The PDK used here is IHP SG13G2 with a modified .lib file: the timing, capacitance and power values were changed, while the .lef, .gds and wire RC files are unchanged. All results below are for the modified .lib, and differ from what the original PDK gives.

==> src/rtl/countdown_timer_hms.sv <==
`default_nettype none
// =============================================================================
// Module   : countdown_timer_hms
// Purpose  : H:M:S countdown timer with preset load, pause/resume and +/-1 s
//            trim. Optional macro AUTO_RELOAD_EN selects periodic mode.
// Revision : 1.0
// =============================================================================
module countdown_timer_hms #(
  parameter int TICK_DIV = 50_000_000,
  parameter int HOUR_MAX = 23,
  localparam int HW = $clog2(HOUR_MAX + 1)
) (
  input  logic          clk,
  input  logic          reset,
  input  logic          load,
  input  logic [HW-1:0] load_h,
  input  logic [5:0]    load_m,
  input  logic [5:0]    load_s,
  input  logic          start,
  input  logic          pause,
  input  logic          inc,
  input  logic          dec,
  output logic [HW-1:0] hours,
  output logic [5:0]    mins,
  output logic [5:0]    secs,
  output logic [1:0]    state,
  output logic          expired,
  output logic          done
);

  localparam int              DW         = $clog2(TICK_DIV);
  localparam logic [DW-1:0]   C_DIV_LAST = DW'(TICK_DIV - 1);
  localparam logic [HW-1:0]   C_HOUR_MAX = HW'(HOUR_MAX);
  localparam logic [5:0]      C_59       = 6'd59;

  typedef enum logic [1:0] {
    ST_IDLE    = 2'd0,
    ST_RUN     = 2'd1,
    ST_PAUSE   = 2'd2,
    ST_EXPIRED = 2'd3
  } state_e;

  state_e          state_q;
  logic [HW-1:0]   hours_q;
  logic [5:0]      mins_q;
  logic [5:0]      secs_q;
  logic [DW-1:0]   div_q;
  logic            expired_q;
  logic            done_q;

  logic            is_zero;
  logic            is_max;
  logic            is_last;
  logic            tick;
  logic            adjustable;
  logic [HW-1:0]   ld_h;
  logic [5:0]      ld_m;
  logic [5:0]      ld_s;
  logic [HW-1:0]   dec_h;
  logic [5:0]      dec_m;
  logic [5:0]      dec_s;
  logic [HW-1:0]   inc_h;
  logic [5:0]      inc_m;
  logic [5:0]      inc_s;

  assign is_zero    = (hours_q == '0) && (mins_q == '0) && (secs_q == '0);
  assign is_max     = (hours_q == C_HOUR_MAX) && (mins_q == C_59) && (secs_q == C_59);
  // Countdown always runs from a nonzero value, so 00:00:01 is the last step.
  assign is_last    = (hours_q == '0) && (mins_q == '0) && (secs_q == 6'd1);
  assign tick       = (state_q == ST_RUN) && (div_q == C_DIV_LAST);
  assign adjustable = (state_q == ST_IDLE) || (state_q == ST_PAUSE);

  assign ld_h = (load_h > C_HOUR_MAX) ? C_HOUR_MAX : load_h;
  assign ld_m = (load_m > C_59) ? C_59 : load_m;
  assign ld_s = (load_s > C_59) ? C_59 : load_s;

  always_comb begin
    dec_h = hours_q;
    dec_m = mins_q;
    dec_s = secs_q - 6'd1;
    if (secs_q == '0) begin
      dec_s = C_59;
      dec_m = mins_q - 6'd1;
      if (mins_q == '0) begin
        dec_m = C_59;
        dec_h = hours_q - HW'(1);
      end
    end
  end

  always_comb begin
    inc_h = hours_q;
    inc_m = mins_q;
    inc_s = secs_q + 6'd1;
    if (secs_q == C_59) begin
      inc_s = '0;
      inc_m = mins_q + 6'd1;
      if (mins_q == C_59) begin
        inc_m = '0;
        inc_h = hours_q + HW'(1);
      end
    end
  end

`ifdef AUTO_RELOAD_EN
  logic [HW-1:0] rl_h_q;
  logic [5:0]    rl_m_q;
  logic [5:0]    rl_s_q;
  logic          rl_nonzero;

  assign rl_nonzero = (rl_h_q != '0) || (rl_m_q != '0) || (rl_s_q != '0);

  always_ff @(posedge clk) begin
    if (reset) begin
      rl_h_q <= '0;
      rl_m_q <= '0;
      rl_s_q <= '0;
    end else if (load && (state_q != ST_RUN)) begin
      rl_h_q <= ld_h;
      rl_m_q <= ld_m;
      rl_s_q <= ld_s;
    end
  end
`endif

  // A command that is ignored in the current state falls through to the
  // next lower-priority command (e.g. load in RUN still lets pause act).
  always_ff @(posedge clk) begin
    if (reset) begin
      state_q   <= ST_IDLE;
      hours_q   <= '0;
      mins_q    <= '0;
      secs_q    <= '0;
      div_q     <= '0;
      expired_q <= 1'b0;
      done_q    <= 1'b0;
    end else begin
      done_q <= 1'b0;
      if (load && (state_q != ST_RUN)) begin
        hours_q   <= ld_h;
        mins_q    <= ld_m;
        secs_q    <= ld_s;
        state_q   <= ST_IDLE;
        div_q     <= '0;
        expired_q <= 1'b0;
      end else if (state_q == ST_RUN) begin
        if (tick) begin
          div_q <= '0;
          if (is_last) begin
            done_q <= 1'b1;
`ifdef AUTO_RELOAD_EN
            if (rl_nonzero) begin
              hours_q <= rl_h_q;
              mins_q  <= rl_m_q;
              secs_q  <= rl_s_q;
              if (pause) begin
                state_q <= ST_PAUSE;
              end
            end else begin
              secs_q    <= '0;
              state_q   <= ST_EXPIRED;
              expired_q <= 1'b1;
            end
`else
            secs_q    <= '0;
            state_q   <= ST_EXPIRED;
            expired_q <= 1'b1;
`endif
          end else begin
            hours_q <= dec_h;
            mins_q  <= dec_m;
            secs_q  <= dec_s;
            if (pause) begin
              state_q <= ST_PAUSE;
            end
          end
        end else if (pause) begin
          state_q <= ST_PAUSE;
          div_q   <= '0;
        end else begin
          div_q <= div_q + DW'(1);
        end
      end else if (start && adjustable && !is_zero) begin
        state_q <= ST_RUN;
        div_q   <= '0;
      end else if (adjustable && inc && !dec) begin
        if (!is_max) begin
          hours_q <= inc_h;
          mins_q  <= inc_m;
          secs_q  <= inc_s;
        end
      end else if (adjustable && dec && !inc) begin
        if (!is_zero) begin
          hours_q <= dec_h;
          mins_q  <= dec_m;
          secs_q  <= dec_s;
        end
      end
    end
  end

  assign hours   = hours_q;
  assign mins    = mins_q;
  assign secs    = secs_q;
  assign state   = state_q;
  assign expired = expired_q;
  assign done    = done_q;

endmodule
`default_nettype wire

==> config.mk <==
export PLATFORM = ihp-sg13g2
export DESIGN_NAME = countdown_timer_hms
export DESIGN_NICKNAME = d
export VERILOG_FILES = /design/src/rtl/countdown_timer_hms.sv
export SDC_FILE = /design/constraint.sdc
export NUM_CORES = 1
export LEC_CHECK = 0
export BUFFER_PORTS_ARGS = -buffer_cell sg13g2_buf_4
export CORE_MARGIN = 22
export CORE_UTILIZATION = 40
export DETAILED_ROUTE_END_ITERATION = 8
export LIB_FILES = /design/modified/sg13g2_stdcell_typ_1p20V_25C.lib
export SKIP_CTS_REPAIR_TIMING = 1
export SYNTH_ARGS = -nofsm -noshare
export SYNTH_HDL_FRONTEND = slang
export SYNTH_SLANG_ARGS = --single-unit
==> constraint.sdc <==
create_clock -name clk -period 2.3 [get_ports clk]
set_input_delay 0.23 -clock clk [delete_from_list [all_inputs] [get_ports clk]]
set_output_delay 0.23 -clock clk [all_outputs]
set_load 0.02 [all_outputs]
==> ihp-sg13g2_excerpts/config.mk <==
# Excerpt of ihp-sg13g2/config.mk
# The design's config.mk overrides what is set with ?=.
export DONT_USE_CELLS += \
sg13g2_lgcp_1 \
sg13g2_sighold \
sg13g2_slgcp_1 \
sg13g2_dfrbp_2
export CORE_MARGIN ?= 17.5
export PLACE_DENSITY ?= 0.65
export MIN_ROUTING_LAYER    ?= Metal2
export MAX_ROUTING_LAYER    ?= Metal5
==> ihp-sg13g2_excerpts/tech.lef <==
# Excerpt of ihp-sg13g2/lef/sg13g2_tech.lef
LAYER Metal1
  TYPE ROUTING ;
  DIRECTION HORIZONTAL ;
  PITCH 0.42 ;
  WIDTH 0.16 ;
END Metal1
LAYER Metal2
  TYPE ROUTING ;
  DIRECTION VERTICAL ;
  PITCH 0.48 ;
  WIDTH 0.20 ;
END Metal2
LAYER Metal3
  TYPE ROUTING ;
  DIRECTION HORIZONTAL ;
  PITCH 0.42 ;
  WIDTH 0.20 ;
END Metal3
LAYER Metal4
  TYPE ROUTING ;
  DIRECTION VERTICAL ;
  PITCH 0.48 ;
  WIDTH 0.20 ;
END Metal4
LAYER Metal5
  TYPE ROUTING ;
  DIRECTION HORIZONTAL ;
  PITCH 0.42 ;
  WIDTH 0.20 ;
END Metal5
# Excerpt of ihp-sg13g2/lef/sg13g2_stdcell.lef
SITE CoreSite
  CLASS CORE ;
  SIZE 0.48 BY 3.78 ;
END CoreSite
==> ihp-sg13g2_excerpts/setRC.tcl <==
# Excerpt of ihp-sg13g2/setRC.tcl
# kohm/um and pF/um, for estimates until the routed wires are extracted.
set_layer_rc -layer Metal2 -resistance 2.53519E-03 -capacitance 1.69121E-04
set_layer_rc -layer Metal3 -resistance 1.54329E-03 -capacitance 1.82832E-04
set_layer_rc -layer Metal4 -resistance 6.31424E-04 -capacitance 1.66454E-04
set_layer_rc -layer Metal5 -resistance 6.84051E-04 -capacitance 8.57431E-05
set_wire_rc -signal -resistance 2.07259E-03 -capacitance 1.73072E-04
set_wire_rc -clock -resistance 2.48603E-03 -capacitance 1.44812E-04
==> ihp-sg13g2_excerpts/modified/cells.lib <==
/* modified .lib (not the original values) */
/* Excerpt of the modified library that the flow read. Cells: for some kinds of gate, the type with
   the most total area after synthesis (run 1). Some cells of the worst setup path after synthesis
   (run 1) are included. Delay tables are given for some arcs of that path, cut to the rows and
   columns near its slews and loads. Where several tables fit an arc's edges, the slowest sets its
   delay; tables that set no delay on this path are left out. The other tables are samples, cut to
   their first index points. Other cells, attributes and tables are omitted. */
/* /design/modified/sg13g2_stdcell_typ_1p20V_25C.lib (modified) */
library (sg13g2_stdcell_typ_1p20V_25C) {
  delay_model : table_lookup;
  capacitive_load_unit (1,pf);
  leakage_power_unit : "1pW";
  time_unit : "1ns";
  voltage_unit : "1V";
  nom_voltage : 1.2;
  power_lut_template (POWER_7x7ds1) {
    variable_1 : input_transition_time;
    variable_2 : total_output_net_capacitance;
  }
  lu_table_template (TIMING_DELAY_7x7ds1) {
    variable_1 : input_net_transition;
    variable_2 : total_output_net_capacitance;
  }
  power_lut_template (passive_POWER_7x1ds1) {
    variable_1 : input_transition_time;
  }
  cell (sg13g2_a21oi_1) {
    area : 9.072;
    cell_leakage_power : 204.914;
    pin (Y) {
      direction : "output";
      function : "!((A1*A2)+B1)";
    }
    pin (A1) {
      direction : "input";
      capacitance : 0.00274267;
    }
    pin (A2) {
      direction : "input";
      capacitance : 0.00277504;
    }
    pin (B1) {
      direction : "input";
      capacitance : 0.00261924;
    }
  }
  cell (sg13g2_a221oi_1) {
    area : 14.5152;
    pin (Y) {
      direction : "output";
      function : "!((A1*A2)+(B1*B2)+C1)";
      timing () {
        related_pin : "A2";
        timing_sense : negative_unate;
        timing_type : combinational;
        when : "(A1 * B1 * !B2 * !C1)";
        cell_rise (TIMING_DELAY_7x7ds1) {
          index_1 ("0.0966, 0.174");
          index_2 ("0.001, 0.0234, 0.039");
          values ( \
            "0.269487, 0.633143, 0.881904", \
            "0.306704, 0.675532, 0.924689" \
          );
        }
      }
    }
    pin (A1) {
      direction : "input";
      capacitance : 0.00269956;
    }
    pin (A2) {
      direction : "input";
      capacitance : 0.00273225;
    }
    pin (B1) {
      direction : "input";
      capacitance : 0.00266132;
    }
    pin (B2) {
      direction : "input";
      capacitance : 0.00274874;
    }
    pin (C1) {
      direction : "input";
      capacitance : 0.00259887;
    }
  }
  cell (sg13g2_and4_1) {
    area : 14.5152;
    cell_leakage_power : 259.764;
    pin (X) {
      direction : "output";
      function : "(A*B*C*D)";
      timing () {
        related_pin : "A";
        timing_sense : positive_unate;
        timing_type : combinational;
        cell_rise (TIMING_DELAY_7x7ds1) {
          index_1 ("0.0186, 0.0966, 0.174");
          index_2 ("0.001, 0.0234, 0.039");
          values ( \
            "0.185466, 0.320539, 0.394815", \
            "0.234492, 0.370683, 0.444827", \
            "0.274533, 0.412219, 0.486857" \
          );
        }
      }
    }
    pin (A) {
      direction : "input";
      capacitance : 0.00225128;
    }
    pin (B) {
      direction : "input";
      capacitance : 0.002371;
    }
    pin (C) {
      direction : "input";
      capacitance : 0.00236663;
    }
    pin (D) {
      direction : "input";
      capacitance : 0.00237419;
    }
  }
  cell (sg13g2_buf_8) {
    area : 23.5872;
    cell_leakage_power : 1897.97;
    pin (X) {
      direction : "output";
      function : "A";
      timing () {
        related_pin : "A";
        timing_sense : positive_unate;
        timing_type : combinational;
        cell_fall (TIMING_DELAY_7x7ds1) {
          index_1 ("0.0186, 0.0966, 0.174, 0.3294");
          index_2 ("0.001, 0.1872");
          values ( \
            "0.101496, 0.20702", \
            "0.161319, 0.268791", \
            "0.201149, 0.312105", \
            "0.258685, 0.377511" \
          );
        }
      }
    }
    pin (A) {
      direction : "input";
      capacitance : 0.00633868;
    }
  }
  cell (sg13g2_dfrbpq_1) {
    area : 48.9888;
    cell_leakage_power : 827.036;
    pin (Q) {
      direction : "output";
      function : "IQ";
      timing () {
        related_pin : "CLK";
        timing_sense : non_unate;
        timing_type : rising_edge;
        cell_rise (TIMING_DELAY_7x7ds1) {
          index_1 ("0.0186, 0.0966");
          index_2 ("0.001, 0.0234, 0.039, 0.0648");
          values ( \
            "0.212584, 0.301316, 0.360226, 0.457969", \
            "0.263681, 0.353195, 0.412262, 0.509519" \
          );
        }
      }
    }
    pin (CLK) {
      direction : "input";
      capacitance : 0.00235423;
      internal_power () {
        rise_power (passive_POWER_7x1ds1) {
          index_1 ("0.0186, 0.0966, 0.174");
          values ( \
            "0.0149132, 0.0143917, 0.0144273" \
          );
        }
      }
    }
    pin (D) {
      direction : "input";
      capacitance : 0.00120668;
    }
    pin (RESET_B) {
      direction : "input";
      capacitance : 0.00432366;
    }
    ff (IQ,IQN) {
      clear : "RESET_B'";
      clocked_on : "CLK";
      next_state : "D";
    }
  }
  cell (sg13g2_inv_1) {
    area : 5.4432;
    cell_leakage_power : 166.328;
    pin (Y) {
      direction : "output";
      function : "!(A)";
      timing () {
        related_pin : "A";
        timing_sense : negative_unate;
        timing_type : combinational;
        cell_rise (TIMING_DELAY_7x7ds1) {
          index_1 ("0.0186, 0.0966, 0.174");
          index_2 ("0.001, 0.0234, 0.039");
          values ( \
            "0.0238551, 0.0984804, 0.148639", \
            "0.0462067, 0.14776, 0.199917", \
            "0.0573728, 0.186795, 0.245035" \
          );
        }
      }
    }
    pin (A) {
      direction : "input";
      capacitance : 0.00212191;
    }
  }
  cell (sg13g2_mux2_1) {
    area : 18.144;
    cell_leakage_power : 418.776;
    pin (X) {
      direction : "output";
      function : "(!S*A0)+(S*A1)";
      timing () {
        related_pin : "A0";
        timing_sense : positive_unate;
        timing_type : combinational;
        cell_rise (TIMING_DELAY_7x7ds1) {
          index_1 ("0.0186, 0.0966");
          index_2 ("0.001, 0.0234");
          values ( \
            "0.12753, 0.241528", \
            "0.184858, 0.299392" \
          );
        }
      }
    }
    pin (A0) {
      direction : "input";
      capacitance : 0.00275274;
    }
    pin (A1) {
      direction : "input";
      capacitance : 0.00285576;
    }
    pin (S) {
      direction : "input";
      capacitance : 0.00499981;
    }
  }
  cell (sg13g2_nand2_1) {
    area : 7.2576;
    cell_leakage_power : 177.928;
    pin (Y) {
      direction : "output";
      function : "!(A*B)";
    }
    pin (A) {
      direction : "input";
      capacitance : 0.00282821;
    }
    pin (B) {
      direction : "input";
      capacitance : 0.00291856;
    }
  }
  cell (sg13g2_nand4_1) {
    area : 10.8864;
    pin (Y) {
      direction : "output";
      function : "!(A*B*C*D)";
      timing () {
        related_pin : "A";
        timing_sense : negative_unate;
        timing_type : combinational;
        cell_fall (TIMING_DELAY_7x7ds1) {
          index_1 ("0.0966, 0.174");
          index_2 ("0.001, 0.0234");
          values ( \
            "0.0966092, 0.312621", \
            "0.117975, 0.351184" \
          );
        }
      }
    }
    pin (A) {
      direction : "input";
      capacitance : 0.00281361;
    }
    pin (B) {
      direction : "input";
      capacitance : 0.00295013;
    }
    pin (C) {
      direction : "input";
      capacitance : 0.00296849;
    }
    pin (D) {
      direction : "input";
      capacitance : 0.00293935;
    }
  }
  cell (sg13g2_nor2_1) {
    area : 7.2576;
    cell_leakage_power : 152.579;
    pin (Y) {
      direction : "output";
      function : "!(A+B)";
      internal_power () {
        related_pin : "B";
        rise_power (POWER_7x7ds1) {
          index_1 ("0.0186, 0.0966, 0.174");
          index_2 ("0.001, 0.0234, 0.039");
          values ( \
            "0.0027482, 0.00326222, 0.00326531", \
            "0.00264557, 0.00295059, 0.00299429", \
            "0.00283515, 0.00292338, 0.0029468" \
          );
        }
      }
    }
    pin (A) {
      direction : "input";
      capacitance : 0.00243254;
    }
    pin (B) {
      direction : "input";
      capacitance : 0.00233525;
    }
  }
  cell (sg13g2_nor2b_2) {
    area : 12.7008;
    pin (Y) {
      direction : "output";
      function : "!(A+!B_N)";
      timing () {
        related_pin : "B_N";
        timing_sense : positive_unate;
        timing_type : combinational;
        cell_rise (TIMING_DELAY_7x7ds1) {
          index_1 ("0.0186, 0.0966");
          index_2 ("0.001, 0.0468, 0.078");
          values ( \
            "0.104481, 0.284596, 0.404027", \
            "0.155057, 0.335329, 0.455139" \
          );
        }
      }
    }
    pin (A) {
      direction : "input";
      capacitance : 0.00453732;
    }
    pin (B_N) {
      direction : "input";
      capacitance : 0.00214438;
    }
  }
  cell (sg13g2_o21ai_1) {
    area : 9.072;
    cell_leakage_power : 262.145;
    pin (Y) {
      direction : "output";
      function : "!((A1+A2)*B1)";
      timing () {
        related_pin : "B1";
        timing_sense : negative_unate;
        timing_type : combinational;
        when : "(!A1 * A2)";
        cell_fall (TIMING_DELAY_7x7ds1) {
          index_1 ("0.0966, 0.174, 0.3294");
          index_2 ("0.001, 0.0234, 0.039");
          values ( \
            "0.0872418, 0.280338, 0.391231", \
            "0.106006, 0.337719, 0.456134", \
            "0.130013, 0.4262, 0.564867" \
          );
        }
      }
      internal_power () {
        related_pin : "B1";
        rise_power (POWER_7x7ds1) {
          index_1 ("0.0186, 0.0966");
          index_2 ("0.001, 0.0234, 0.039");
          values ( \
            "0.00150174, 0.00195714, 0.00195038", \
            "0.00136574, 0.00174785, 0.0017824" \
          );
        }
      }
    }
    pin (A1) {
      direction : "input";
      capacitance : 0.00262981;
    }
    pin (A2) {
      direction : "input";
      capacitance : 0.00260567;
    }
    pin (B1) {
      direction : "input";
      capacitance : 0.00250351;
    }
  }
  cell (sg13g2_or4_1) {
    area : 14.5152;
    cell_leakage_power : 301.585;
    pin (X) {
      direction : "output";
      function : "(A+B+C+D)";
      timing () {
        related_pin : "B";
        timing_sense : positive_unate;
        timing_type : combinational;
        cell_fall (TIMING_DELAY_7x7ds1) {
          index_1 ("0.0186, 0.0966, 0.174, 0.3294");
          index_2 ("0.001, 0.0234, 0.039");
          values ( \
            "0.248415, 0.367513, 0.424008", \
            "0.284756, 0.404069, 0.460812", \
            "0.31189, 0.432039, 0.489104", \
            "0.35399, 0.478174, 0.536126" \
          );
        }
      }
    }
    pin (A) {
      direction : "input";
      capacitance : 0.00292427;
    }
    pin (B) {
      direction : "input";
      capacitance : 0.00282178;
    }
    pin (C) {
      direction : "input";
      capacitance : 0.00278476;
    }
    pin (D) {
      direction : "input";
      capacitance : 0.00269199;
    }
  }
  cell (sg13g2_tiehi) {
    area : 7.2576;
    cell_leakage_power : 108.584;
    pin (L_HI) {
      direction : "output";
      function : "1";
    }
  }
  cell (sg13g2_xor2_1) {
    area : 14.5152;
    cell_leakage_power : 347.456;
    pin (X) {
      direction : "output";
      function : "(A^B)";
      timing () {
        related_pin : "A";
        timing_sense : non_unate;
        timing_type : combinational;
        cell_rise (TIMING_DELAY_7x7ds1) {
          index_1 ("0.0186, 0.0966");
          index_2 ("0.001, 0.0234, 0.039");
          values ( \
            "0.0734077, 0.238334, 0.351291", \
            "0.109175, 0.279709, 0.393034" \
          );
        }
      }
    }
    pin (A) {
      direction : "input";
      capacitance : 0.00563036;
    }
    pin (B) {
      direction : "input";
      capacitance : 0.0050329;
    }
  }
}
The following results are with the modified .lib, not the original.
* After elaboration in Yosys (flattened, before gate mapping)
Cells that the tools add are included.
** Word-level totals
- Input port bits :: 24
- Output and inout bits :: 21
- Register bits after elaboration :: 47
** Cells by class
- Mux-type cells :: 50
- Bitwise operators :: 2
- Reduce and logical (&&, ||, !) cells :: 29
- Eq/ne operators :: 15
- $lt $le $gt $ge :: 3
- Add/subtract/negate cells :: 7
** Operators by type and width (count)
- $mux W6 :: 26
- $mux W26 :: 4
- $mux W5 :: 14
- $add A26 B1 Y26 const B :: 1
- $eq A26 B26 Y1 const B :: 1
- $logic_and A1 B1 Y1 :: 13
- $add A6 B1 Y6 const B :: 2
- $eq A6 B6 Y1 const B :: 2
- $gt A6 B6 Y1 const B :: 2
- $logic_not A6 Y1 :: 2
- $ne A4 B4 Y1 const B :: 3
- $sub A6 B1 Y6 const B :: 2
- $mux W2 :: 5
- $reduce_and A8 Y1 :: 1
- $reduce_and A7 Y1 :: 1
- $eq A6 B1 Y1 const B :: 1
- $ne A3 B2 Y1 const B :: 2
- $add A5 B1 Y5 const B :: 1
- $eq A5 B5 Y1 const B :: 1
- $gt A5 B5 Y1 const B :: 1
- $logic_not A5 Y1 :: 1
- $reduce_and A5 Y1 :: 1
- $sub A5 B1 Y5 const B :: 1
- $ne A4 B1 Y1 const B :: 1
- 14 further kinds :: 17

* Depth between registers and ports, before layout
Gate-level depths: netlist (run 1).
- Depth after elaboration :: 9
- Gate-level depth with buffers :: 11
- Depth with buffers taken out :: 7

* Least setup slack after synthesis (run 1)
Ideal clock, no wire load.
- Path kind :: register to register
- Start :: register state_q[0], in the netlist state[0]
- End :: register hours_q[1], in the netlist hours[1]
- Setup slack :: -78 ps
- Period minus slack after synthesis :: 2378 ps
- Path buffers :: 3
- Data required time :: 2117 ps
- Cell stages (with the launch flop) :: 11
- Arrival :: 2195 ps
- Path through :: dfrbpq_1 -> buf_8 -> nor2b_2 -> nand4_1 -> or4_1 -> a221oi_1 -> o21ai_1 -> buf_8 -> buf_16 -> o21ai_1 -> o21ai_1
** Between the ends
- Word-level cells in the longest chain between the ends :: 8
- Elaborated cells between the ends (all ways) :: 26
** RTL lines
- start: declaration :: RTL line 43 : state_e state_q;
- start signal: assignment :: RTL line 130 : state_q <= ST_IDLE;
- start signal: assignment :: RTL line 143 : state_q <= ST_IDLE;
- start signal: assignment :: RTL line 166 : state_q <= ST_EXPIRED;
- $eq A2 B2 Y1 or $logic_not A2 Y1 (tied branches) :: RTL line 71 : assign adjustable = (state_q == ST_IDLE) || (state_q == ST_PAUSE);
- $logic_or A1 B1 Y1 :: RTL line 71
- $logic_and A1 B1 Y1 (2 in a row) :: RTL line 186 : end else if (adjustable && inc && !dec) begin
- $mux W5 :: RTL line 186
- $mux W5 :: RTL line 183 : end else if (start && adjustable && !is_zero) begin
- $mux W5 :: RTL line 146 : end else if (state_q == ST_RUN) begin
- $mux W5 :: RTL line 139 : if (load && (state_q != ST_RUN)) begin
- end signal: assignment :: RTL line 140 : hours_q <= ld_h;
- end signal: assignment :: RTL line 188 : hours_q <= inc_h;
- end signal: assignment :: RTL line 194 : hours_q <= dec_h;
- end: declaration :: RTL line 44 : logic [HW-1:0] hours_q;
Parallel ways exist; a longest one is shown, timed or not. The select of a mux whose other input is x is not followed.
A chain may end at the register's enable or synchronous reset.

* Worst setup path in the final report (run 1)
- Start :: register hours_q[4], in the netlist hours[4]
- End :: register mins_q[2], in the netlist mins[2]
** Between the ends
- Word-level cells in the longest chain between the ends :: 7
- Elaborated cells between the ends (all ways) :: 14
** RTL lines
- start signal: assignment :: RTL line 140
- start signal: assignment :: RTL line 170 : hours_q <= dec_h;
- start signal: assignment :: RTL line 188
- $logic_not A5 Y1 :: RTL line 66, 69
- $logic_and A1 B1 Y1 :: RTL line 66, 69
- $logic_and A1 B1 Y1 :: RTL line 66 : assign is_zero = (hours_q == '0) && (mins_q == '0) && (secs_q == '0);
- $logic_not A1 Y1
- $logic_and A1 B1 Y1 :: RTL line 183
- $ne A3 B3 Y1 (no line)
- $reduce_and A7 Y1 (no line) *
- end signal: assignment :: RTL line 171 : mins_q <= dec_m;
- end signal: assignment :: RTL line 189 : mins_q <= inc_m;
- end signal: assignment :: RTL line 195 : mins_q <= dec_m;
- end: declaration :: RTL line 45 : logic [5:0] mins_q;
Every way passes the cells marked *; elsewhere a longest branch is shown, timed or not.

* Use of the excerpt's cells after synthesis (run 1)
** Instances and area
- dfrbpq_1 :: count 47, total area 2302.5 µm²
- nor2_1 :: count 54, total area 391.9 µm²
- o21ai_1 :: count 41, total area 372.0 µm²
- a21oi_1 :: count 31, total area 281.2 µm²
- nand2_1 :: count 36, total area 261.3 µm²
- xor2_1 :: count 18, total area 261.3 µm²
- buf_8 :: count 8, total area 188.7 µm²
- nand4_1 :: count 15, total area 163.3 µm²
- and4_1 :: count 8, total area 116.1 µm²
- a221oi_1 :: count 7, total area 101.6 µm²
- inv_1 :: count 17, total area 92.5 µm²
- mux2_1 :: count 5, total area 90.7 µm²
- or4_1 :: count 6, total area 87.1 µm²
- nor2b_2 :: count 1, total area 12.7 µm²
- tiehi :: count 1, total area 7.3 µm²
- types not in the excerpt (19) :: count 156, total area 1620.2 µm²
- all cells :: count 451, total area 6350.3 µm²

* Cell delays on the worst setup path before layout (run 1)
Ideal clock, no wire load.
** Launch
- Path kind :: register to register
- Clock arrival at the launching flip-flop :: 0.0000 ns
** Arc by arc
- dfrbpq_1 :: arc CLK to Q, edge in and out rise to rise, slew at the input 0.0000 ns, fanout 2, load 0.0264 pF, arc delay 0.3004 ns, output arrival 0.3004 ns
- buf_8 :: arc A to X, edge in and out rise to rise, slew at the input 0.1568 ns, fanout 9, load 0.0233 pF, arc delay 0.1962 ns, output arrival 0.4966 ns
- nor2b_2 :: arc B_N to Y, edge in and out rise to rise, slew at the input 0.0509 ns, fanout 5, load 0.0131 pF, arc delay 0.1729 ns, output arrival 0.6695 ns
- nand4_1 :: arc A to Y, edge in and out rise to fall, slew at the input 0.1095 ns, fanout 2, load 0.0052 pF, arc delay 0.1413 ns, output arrival 0.8108 ns
- or4_1 :: arc B to X, edge in and out fall to fall, slew at the input 0.1235 ns, fanout 5, load 0.0121 pF, arc delay 0.3534 ns, output arrival 1.1642 ns
- a221oi_1 :: arc A2 to Y, edge in and out fall to rise, slew at the input 0.0977 ns, fanout 1, load 0.0026 pF, arc delay 0.2956 ns, output arrival 1.4598 ns
- o21ai_1 :: arc B1 to Y, edge in and out rise to fall, slew at the input 0.1873 ns, fanout 1, load 0.0062 pF, arc delay 0.1635 ns, output arrival 1.6233 ns
- buf_8 :: arc A to X, edge in and out fall to fall, slew at the input 0.1294 ns, fanout 10, load 0.0342 pF, arc delay 0.1976 ns, output arrival 1.8209 ns
- buf_16 :: arc A to X, edge in and out fall to fall, slew at the input 0.0519 ns, fanout 10, load 0.0273 pF, arc delay 0.1347 ns, output arrival 1.9556 ns
- o21ai_1 :: arc A1 to Y, edge in and out fall to rise, slew at the input 0.0358 ns, fanout 1, load 0.0026 pF, arc delay 0.1431 ns, output arrival 2.0987 ns
- o21ai_1 :: arc B1 to Y, edge in and out rise to fall, slew at the input 0.1243 ns, fanout 1, load 0.0012 pF, arc delay 0.0960 ns, output arrival 2.1947 ns
** At the end point
- Arrival :: 2.1947 ns
- Data required time :: 2.1166 ns
- Setup slack :: -0.0781 ns

The following results are with the modified .lib, not the original.
==> impl_results.rst, run 1 <==
.. list-table::
   :header-rows: 1

   * - Metric
     - Value
   * - Wire length after detailed routing
     - 13,730 um
   * - Critical setup path kind
     - reg2reg
   * - DRC marker count from the first detailed-route iteration
     - 152
   * - Count of endpoints failing setup in the final report
     - 14
   * - Slew headroom
     - 88.47%
   * - Synthesis-stage register bit count
     - 47
   * - Unrepaired setup endpoints after global routing
     - yes
   * - Initial Utilization
     - 40.48%
   * - Horizontal extent of the die
     - 170 um
   * - Run status
     - finished with violations
   * - Yosys warnings
     - 1
   * - Area after DPL
     - 7430 sq um
   * - TAP cells
     - 0
   * - Buffers on Ports
     - 44
   * - Primary FF master, synth
     - sg13g2_dfrbpq_1
   * - Total routing usage reported by global routing
     - 6.488%
   * - Total clock buffers created by CTS
     - 9
   * - Max-Cap Viols
     - 0
   * - Area of the core
     - 15,690 sq um
   * - Die Footprint
     - 28,900 sq um
   * - Global-route wire length before repair
     - 21,660 um
   * - Synth-to-Final Area Change
     - 23.69%
   * - Final layout net count
     - 637
   * - CTS H-Tree Depth
     - 3
   * - Total power divided by cell area
     - 337.0 nW/um^2
   * - Buffer levels on the longest clock path
     - 2
   * - Maximum vdd drop
     - 6216 uV
   * - DIE HEIGHT
     - 170 um
   * - Final hold slack
     - 0.1192 ns
   * - Via count of the routed design
     - 3,551
   * - HPWL after detailed placement
     - 10,900 um
   * - Combined area of all synthesized cells
     - 6350 sq um
   * - Sequential area share after synthesis
     - 36.26%
   * - CTS root buffer
     - sg13g2_buf_4
   * - Hold crit path type
     - in2reg
   * - Detailed Routing Iterations Pass 1
     - 4
   * - Via count normalized by instance count
     - 5.746
   * - Worst EP required
     - 2.51 ns
   * - Clock-pin slew of the registers on the worst-case setup and hold paths
     - 0.08 ns
   * - Startpoint Class
     - flip-flop
   * - Static power due to leakage
     - 992.4 nW
   * - Largest net degree at the start of global routing
     - 9
   * - Clk_skew
     - 0.005405 ns
   * - Actual slew at the worst max-slew pin
     - 0.2890 ns
   * - Distinct cell type count after synthesis
     - 34
   * - Final weighted congestion of routability-driven global placement
     - 0.4997
   * - CP endpoint kind
     - flip-flop
   * - Initial antenna violation count
     - 0
   * - Synth area leaders
     - sg13g2_dfrbpq_1 (36%), sg13g2_nor2_1 (6.2%), sg13g2_o21ai_1 (5.9%)
   * - Final instance area
     - 7855 sq um
   * - Final critical-path required period
     - 2.444 ns
   * - Endpoint arrival time on the critical path
     - 2.65 ns
   * - Max Transition Viols Final
     - 0
   * - Clock Sink Count
     - 47
   * - Post-route setup slack
     - -0.1439 ns
   * - Ports placed on the boundary
     - 45
   * - Post-route DRC violation count
     - 0
   * - List of most frequent post-synthesis cells
     - sg13g2_nor2_1 (54), sg13g2_dfrbpq_1 (47), sg13g2_o21ai_1 (41), sg13g2_nand2_1 (36), sg13g2_a21oi_1 (31)
   * - Gr ovfl total
     - 0
   * - Number of global-route vias before repair
     - 3,507
   * - N_diodes
     - 0
   * - Latest clock arrival within the worst-skew pair
     - 0.40 ns
   * - ANT nets after route
     - 0
   * - Average wire length per cell after detail routing
     - 22.22 um
   * - Peak clock frequency supported by timing
     - 409.2 MHz
   * - Avg Cell Area, Syn
     - 14.08 sq um
   * - Violated checks
     - negative setup slack
   * - Share of the cycle needed by the critical path after routing
     - 106.3%
   * - Post-synthesis instance total
     - 451
   * - Pins over their fanout limit
     - 0
   * - Crit-path max FO
     - 5
   * - Layout cell share with drive strength beyond 1
     - 14.56%
   * - Number of placement rows
     - 33
   * - Synth top area share
     - 36.26%
   * - Clock tree from TritonCTS
     - done
   * - Most instantiated library cell after synthesis
     - sg13g2_nor2_1
   * - Synth area leader
     - sg13g2_dfrbpq_1
   * - Total count of hold-check failures in the final report
     - 0
[final cells by class]
type / count / area [sq um]
Fill cell: 979 / 7833
Tie cell: 47 / 341.1
Clock buffer: 16 / 188.7
Timing Repair Buffer: 147 / 1452
Inverter: 17 / 92.53
Multi-Input combinational cell: 344 / 3466
Sequential cell: 47 / 2315
[cell families (layout without fill, tap and decap cells)]
kind of cell              count (synthesis)  in the layout  share of synthesized area, %
muxes                                     5              5                         1.429
and+or+nand+nor                         225            225                         32.63
other                                     1             47                        0.1143
buffers and inverters                    59            180                         10.00
xor gates and xnor gates                 26             26                         5.943
AOI/OAI and AO/OA                        88             88                         13.63
DFF                                      47             47                         36.26
[registers in the layout, indices dropped and copies added (netlist names)]
signal	flops
div_q	26
mins	6
secs	6
hours	5
state	2
done	1
expired	1
[critical path, stage by stage, from the launching register on]
cell	delay (ns)
sg13g2_dfrbpq_1	0.27
sg13g2_or4_1	0.35
sg13g2_or2_1	0.20
sg13g2_o21ai_1	0.26
sg13g2_and3_1	0.31
sg13g2_o21ai_1	0.12
sg13g2_buf_2	0.22
sg13g2_buf_2	0.19
sg13g2_o21ai_1	0.18
sg13g2_a21oi_1	0.16
[metrics by stage]
stage	std cells	setup WS, ns	power (mW)	utilization, %	setup TNS [ns]
after detailed placement	587	-0.1868	2.237	47.36	-1.522
final	618	-0.1439	2.647	50.07	-0.9356
after global placement	587	-0.1101	2.228	47.36	-0.9371
after floorplan	497	0.002380	2.100	-	0
after CTS	603	-0.2178	2.611	48.57	-2.021
after global routing	618	-0.2877	2.755	50.07	-3.370
[layout by cell type, fill, tap and decap left out, types with 2 or more instances in the layout]
cell type,n
sg13g2_buf_1,95
sg13g2_and2_1,11
sg13g2_nor4_2,2
sg13g2_a221oi_1,7
sg13g2_inv_1,17
sg13g2_nor2_1,53
sg13g2_buf_8,2
sg13g2_nand3b_1,7
sg13g2_nand2b_1,9
sg13g2_dfrbpq_2,7
sg13g2_xnor2_1,8
sg13g2_a21oi_1,29
sg13g2_a21o_1,6
sg13g2_and3_1,3
sg13g2_nor3_2,7
sg13g2_nor2b_1,14
sg13g2_a22oi_1,2
sg13g2_xor2_1,18
sg13g2_nor3_1,19
sg13g2_a21oi_2,2
sg13g2_o21ai_1,41
sg13g2_or2_1,7
sg13g2_nand4_1,15
sg13g2_dfrbpq_1,40
sg13g2_or3_1,3
sg13g2_or4_1,6
sg13g2_nand2_1,35
sg13g2_mux2_1,5
sg13g2_nor4_1,2
sg13g2_tiehi,47
sg13g2_and4_1,8
sg13g2_buf_2,10
sg13g2_buf_4,56
sg13g2_nand3_1,21
[layer usage]
layer   vias up  routed length [um]  GRT usage (%)
Metal5        -                   0              0
Metal3       81                6198          10.47
Metal4        0                 329        0.09494
Metal1     1868                   -              -
Metal2     1602                7207          16.04
[where the power goes]
group | switching (mW) | internal, mW
sequential | 0.0246 | 1.57
combinational | 0.336 | 0.331
clock | 0.172 | 0.217
total | 0.532 | 2.11
[worst paths after layout]
| path | start | end | slack, ns | cells after the start |
|---|---|---|---|---|
| max | hours[4]$_SDFFE_PP0P_ | mins[2]$_SDFFE_PP0P_ | -0.14 | 9 |
| min | reset | secs[4]$_SDFFE_PP0P_ | 0.12 | 2 |
| max reg2reg | hours[4]$_SDFFE_PP0P_ | mins[2]$_SDFFE_PP0P_ | -0.14 | 9 |
| min reg2reg | expired$_SDFFE_PP0P_ | expired$_SDFFE_PP0P_ | 0.45 | 2 |
Power figures use the tool's default switching activity.
==> run 2, diff against run 1 <==
==> constraint.sdc (replaced) <==
create_clock -name clk -period 2.3 [get_ports clk]
set_input_delay 0.115 -clock clk [delete_from_list [all_inputs] [get_ports clk]]
set_output_delay 0.115 -clock clk [all_outputs]
set_load 0.02 [all_outputs]
The following results are with the modified .lib, not the original.
==> impl_results.rst, run 2 (synthesized netlist as in run 1, its figures left out) <==
.. list-table::
   :header-rows: 1

   * - Metric
     - Value
   * - Run status
     - finished with violations (unchanged)
   * - Violated checks
     - negative setup slack (unchanged)
   * - Min-Delay Path Depth
     - 4 (was 2)
   * - Hold crit path type
     - in2reg (unchanged)
   * - Number of global-route vias before repair
     - 3,490 (was 3,507)
   * - Most frequent cells in the layout
     - sg13g2_buf_1 (89), sg13g2_buf_4 (55), sg13g2_nor2_1 (52) (was sg13g2_buf_1 (95), sg13g2_buf_4 (56), sg13g2_nor2_1 (53))
   * - Timing startpoint of the critical path
     - div_q[23]$_SDFFE_PP0P_ (was hours[4]$_SDFFE_PP0P_)
   * - Wire length on Metal3
     - 6073 um (was 6198 um)
   * - Total count of hold-check failures in the final report
     - 0 (unchanged)
   * - Multi-input logic area
     - 3500 sq um (was 3466 sq um)
   * - Wire length after detailed routing
     - 13,140 um (was 13,730 um)
   * - Slew headroom
     - 86.70% (was 88.47%)
   * - Global-route wire length before repair
     - 21,160 um (was 21,660 um)
   * - Post-route DRC violation count
     - 0 (unchanged)
   * - Capturing point of the worst reg2reg path
     - mins[4]$_SDFFE_PP0P_ (was mins[2]$_SDFFE_PP0P_)
   * - Clock-pin slew of the registers on the worst-case setup and hold paths
     - 0.08 ns (about the same)
   * - DIE HEIGHT
     - 170 um (unchanged)
   * - Unrepaired setup endpoints after global routing
     - yes (unchanged)
   * - Die Footprint
     - 28,900 sq um (unchanged)
   * - Via count of the routed design
     - 3,443 (was 3,551)
   * - Critical Path Slowest Stage Cell
     - sg13g2_or4_1 (unchanged)
   * - CTS root buffer
     - sg13g2_buf_4 (unchanged)
   * - Critical R2R Launch
     - div_q[23]$_SDFFE_PP0P_ (was hours[4]$_SDFFE_PP0P_)
   * - Slowest Stage Delay on Critical Path
     - 0.35 ns (about the same)
   * - Pins over their fanout limit
     - 0 (unchanged)
   * - Crit path capture
     - mins[4]$_SDFFE_PP0P_ (was mins[2]$_SDFFE_PP0P_)
   * - Crit-path max FO
     - 6 (was 5)
   * - Most common library cell in the layout ignoring fill and taps
     - sg13g2_buf_1 (unchanged)
   * - Total power divided by cell area
     - 334.9 nW/um^2 (was 337.0 nW/um^2)
   * - Initial Utilization
     - 40.48% (unchanged)
   * - Largest net degree at the start of global routing
     - 9 (unchanged)
   * - Footprint of the flip-flops and latches
     - 2315 sq um (unchanged)
   * - Startpoint Class
     - flip-flop (unchanged)
   * - Number of flip-flops under the largest register name
     - 26 (unchanged)
   * - Routed length on Metal4
     - 317 um (was 329 um)
   * - WP buf/inv
     - 2 (unchanged)
   * - Endpoint arrival time on the critical path
     - 2.60 ns (was 2.65 ns)
   * - Number of filler instances in the final layout
     - 964 (was 979)
   * - Area of the core
     - 15,690 sq um (unchanged)
   * - R2R setup slack
     - -0.1 ns (was -0.14 ns)
   * - Static power due to leakage
     - 993.8 nW (was 992.4 nW)
   * - Post-route setup slack
     - -0.09725 ns (was -0.1439 ns)
   * - ANT nets after route
     - 0 (unchanged)
   * - Total clock buffers created by CTS
     - 9 (unchanged)
   * - Cell Chain, Critical Path
     - and4_1 > nand2_1 > or4_1 > a221oi_1 > o21ai_1 > buf_2 > buf_8 > a21o_1 > a21oi_2 (was or4_1 > or2_1 > o21ai_1 > and3_1 > o21ai_1 > buf_2 > buf_2 > o21ai_1 > a21oi_1)
   * - Final critical-path required period
     - 2.397 ns (was 2.444 ns)
   * - Clock tree from TritonCTS
     - done (unchanged)
   * - Gr ovfl total
     - 0 (unchanged)
   * - Max-Cap Viols
     - 0 (unchanged)
   * - Via count normalized by instance count
     - 5.626 (was 5.746)
   * - Max Transition Viols Final
     - 0 (unchanged)
   * - TAP cells
     - 0 (unchanged)
   * - Latest clock arrival within the worst-skew pair
     - 0.39 ns (was 0.40 ns)
   * - Buffers on Ports
     - 44 (unchanged)
   * - Count of endpoints failing setup in the final report
     - 10 (was 14)
   * - CTS H-Tree Depth
     - 3 (unchanged)
   * - Worst EP required
     - 2.50 ns (was 2.51 ns)
   * - Clk_skew
     - 0.01076 ns (was 0.005405 ns)
   * - Horizontal extent of the die
     - 170 um (unchanged)
   * - HPWL after detailed placement
     - 10,530 um (was 10,900 um)
   * - Actual slew at the worst max-slew pin
     - 0.3335 ns (was 0.2890 ns)
   * - Ports placed on the boundary
     - 45 (unchanged)
   * - Initial antenna violation count
     - 0 (unchanged)
   * - CP endpoint kind
     - flip-flop (unchanged)
   * - Final weighted congestion of routability-driven global placement
     - 0.4989 (was 0.4997)
   * - Number of placement rows
     - 33 (unchanged)
   * - Critical setup path kind
     - reg2reg (unchanged)
   * - Count of cells along the worst register-to-register path
     - 9 (unchanged)
   * - Detailed Routing Iterations Pass 1
     - 4 (unchanged)
   * - Most flop-heavy register
     - div_q (unchanged)
   * - Overall power consumption
     - 2.642 mW (was 2.647 mW)
   * - Start point of the worst min-delay path
     - pause (was reset)
   * - N_diodes
     - 0 (unchanged)
   * - Share of the cycle needed by the critical path after routing
     - 104.2% (was 106.3%)
   * - Post-Place Worst Slack
     - -0.2046 ns (was -0.1868 ns)
   * - DRC marker count from the first detailed-route iteration
     - 177 (was 152)
   * - Layout cell share with drive strength beyond 1
     - 15.85% (was 14.56%)
   * - Average wire length per cell after detail routing
     - 21.47 um (was 22.22 um)
   * - Count of cell instances traversed by the critical path
     - 9 (unchanged)
   * - Clock Sink Count
     - 47 (unchanged)
   * - Total routing usage reported by global routing
     - 6.344% (was 6.488%)
   * - Final layout net count
     - 631 (was 637)
   * - Cell family with most CP delay
     - compound AO/OA/AOI/OAI gates (was simple AND/OR/NAND/NOR gates)
   * - Peak clock frequency supported by timing
     - 417.1 MHz (was 409.2 MHz)
   * - Synth-to-Final Area Change
     - 24.26% (was 23.69%)
   * - Maximum vdd drop
     - 7474 uV (was 6216 uV)
   * - Buffer levels on the longest clock path
     - 2 (unchanged)
   * - Metal2 wire length
     - 6747 um (was 7207 um)
## run 2: cell types whose count changed in the layout (fill, tap and decap cells not counted), sizes merged
| cell | change |
|---|---|
| buf | -7 |
| dlygate4sd3 | +1 |
## run 2: area by class of cell
| type | count | share of cell area [%] |
|---|---|---|
| multi-input cells | 344 | 44.35 |
| flip-flops and latches | 47 | 29.34 |
| repair buffers | 141 | 18.42 |
| tie cells | 47 | 4.323 |
| clock buffers | 16 | 2.391 |
| inverters | 17 | 1.173 |
## run 2: tightest hold or removal path, cell delays in order
cell            delay (ns)
sg13g2_buf_4          0.13
sg13g2_nor3_1         0.07
sg13g2_a21oi_1        0.08
sg13g2_nor2_1         0.07
## run 2: how the worst min path moves through the flow
stage                                 end
floorplan           div_q[0]$_SDFFE_PP0P_
global placement     expired$_SDFFE_PP0P_
detailed placement   expired$_SDFFE_PP0P_
CTS                  secs[5]$_SDFFE_PP0P_
global route        div_q[0]$_SDFFE_PP0P_
finish              div_q[0]$_SDFFE_PP0P_
## run 2: per-layer routing
metal,up-vias,track usage (%),share of wire [%]
Metal4,0,0.04747,2.4
Metal5,-,0,0
Metal1,1856,-,-
Metal2,1525,15.49,51
Metal3,62,10.43,46
## run 2: power breakdown
group	internal [mW]	switching, mW	total (mW)
combinational	0.333	0.328	0.661
sequential	1.57	0.0224	1.59
clock	0.217	0.174	0.392
## run 2: metrics by stage
step	utilization, %	cells	TNS (ns)	hold slack, ns	cell area, sq um
5_1_grt	50.30	612	-3.629	0.08401	7891
6_report	50.30	612	-0.7290	0.1059	7891
2_1_floorplan	-	497	0	0.3097	6724
3_5_place_dp	47.25	584	-1.796	0.4169	7412
4_1_cts	48.45	600	-2.466	0.005501	7601
3_3_place_gp	47.25	584	-0.8352	0.4146	7412
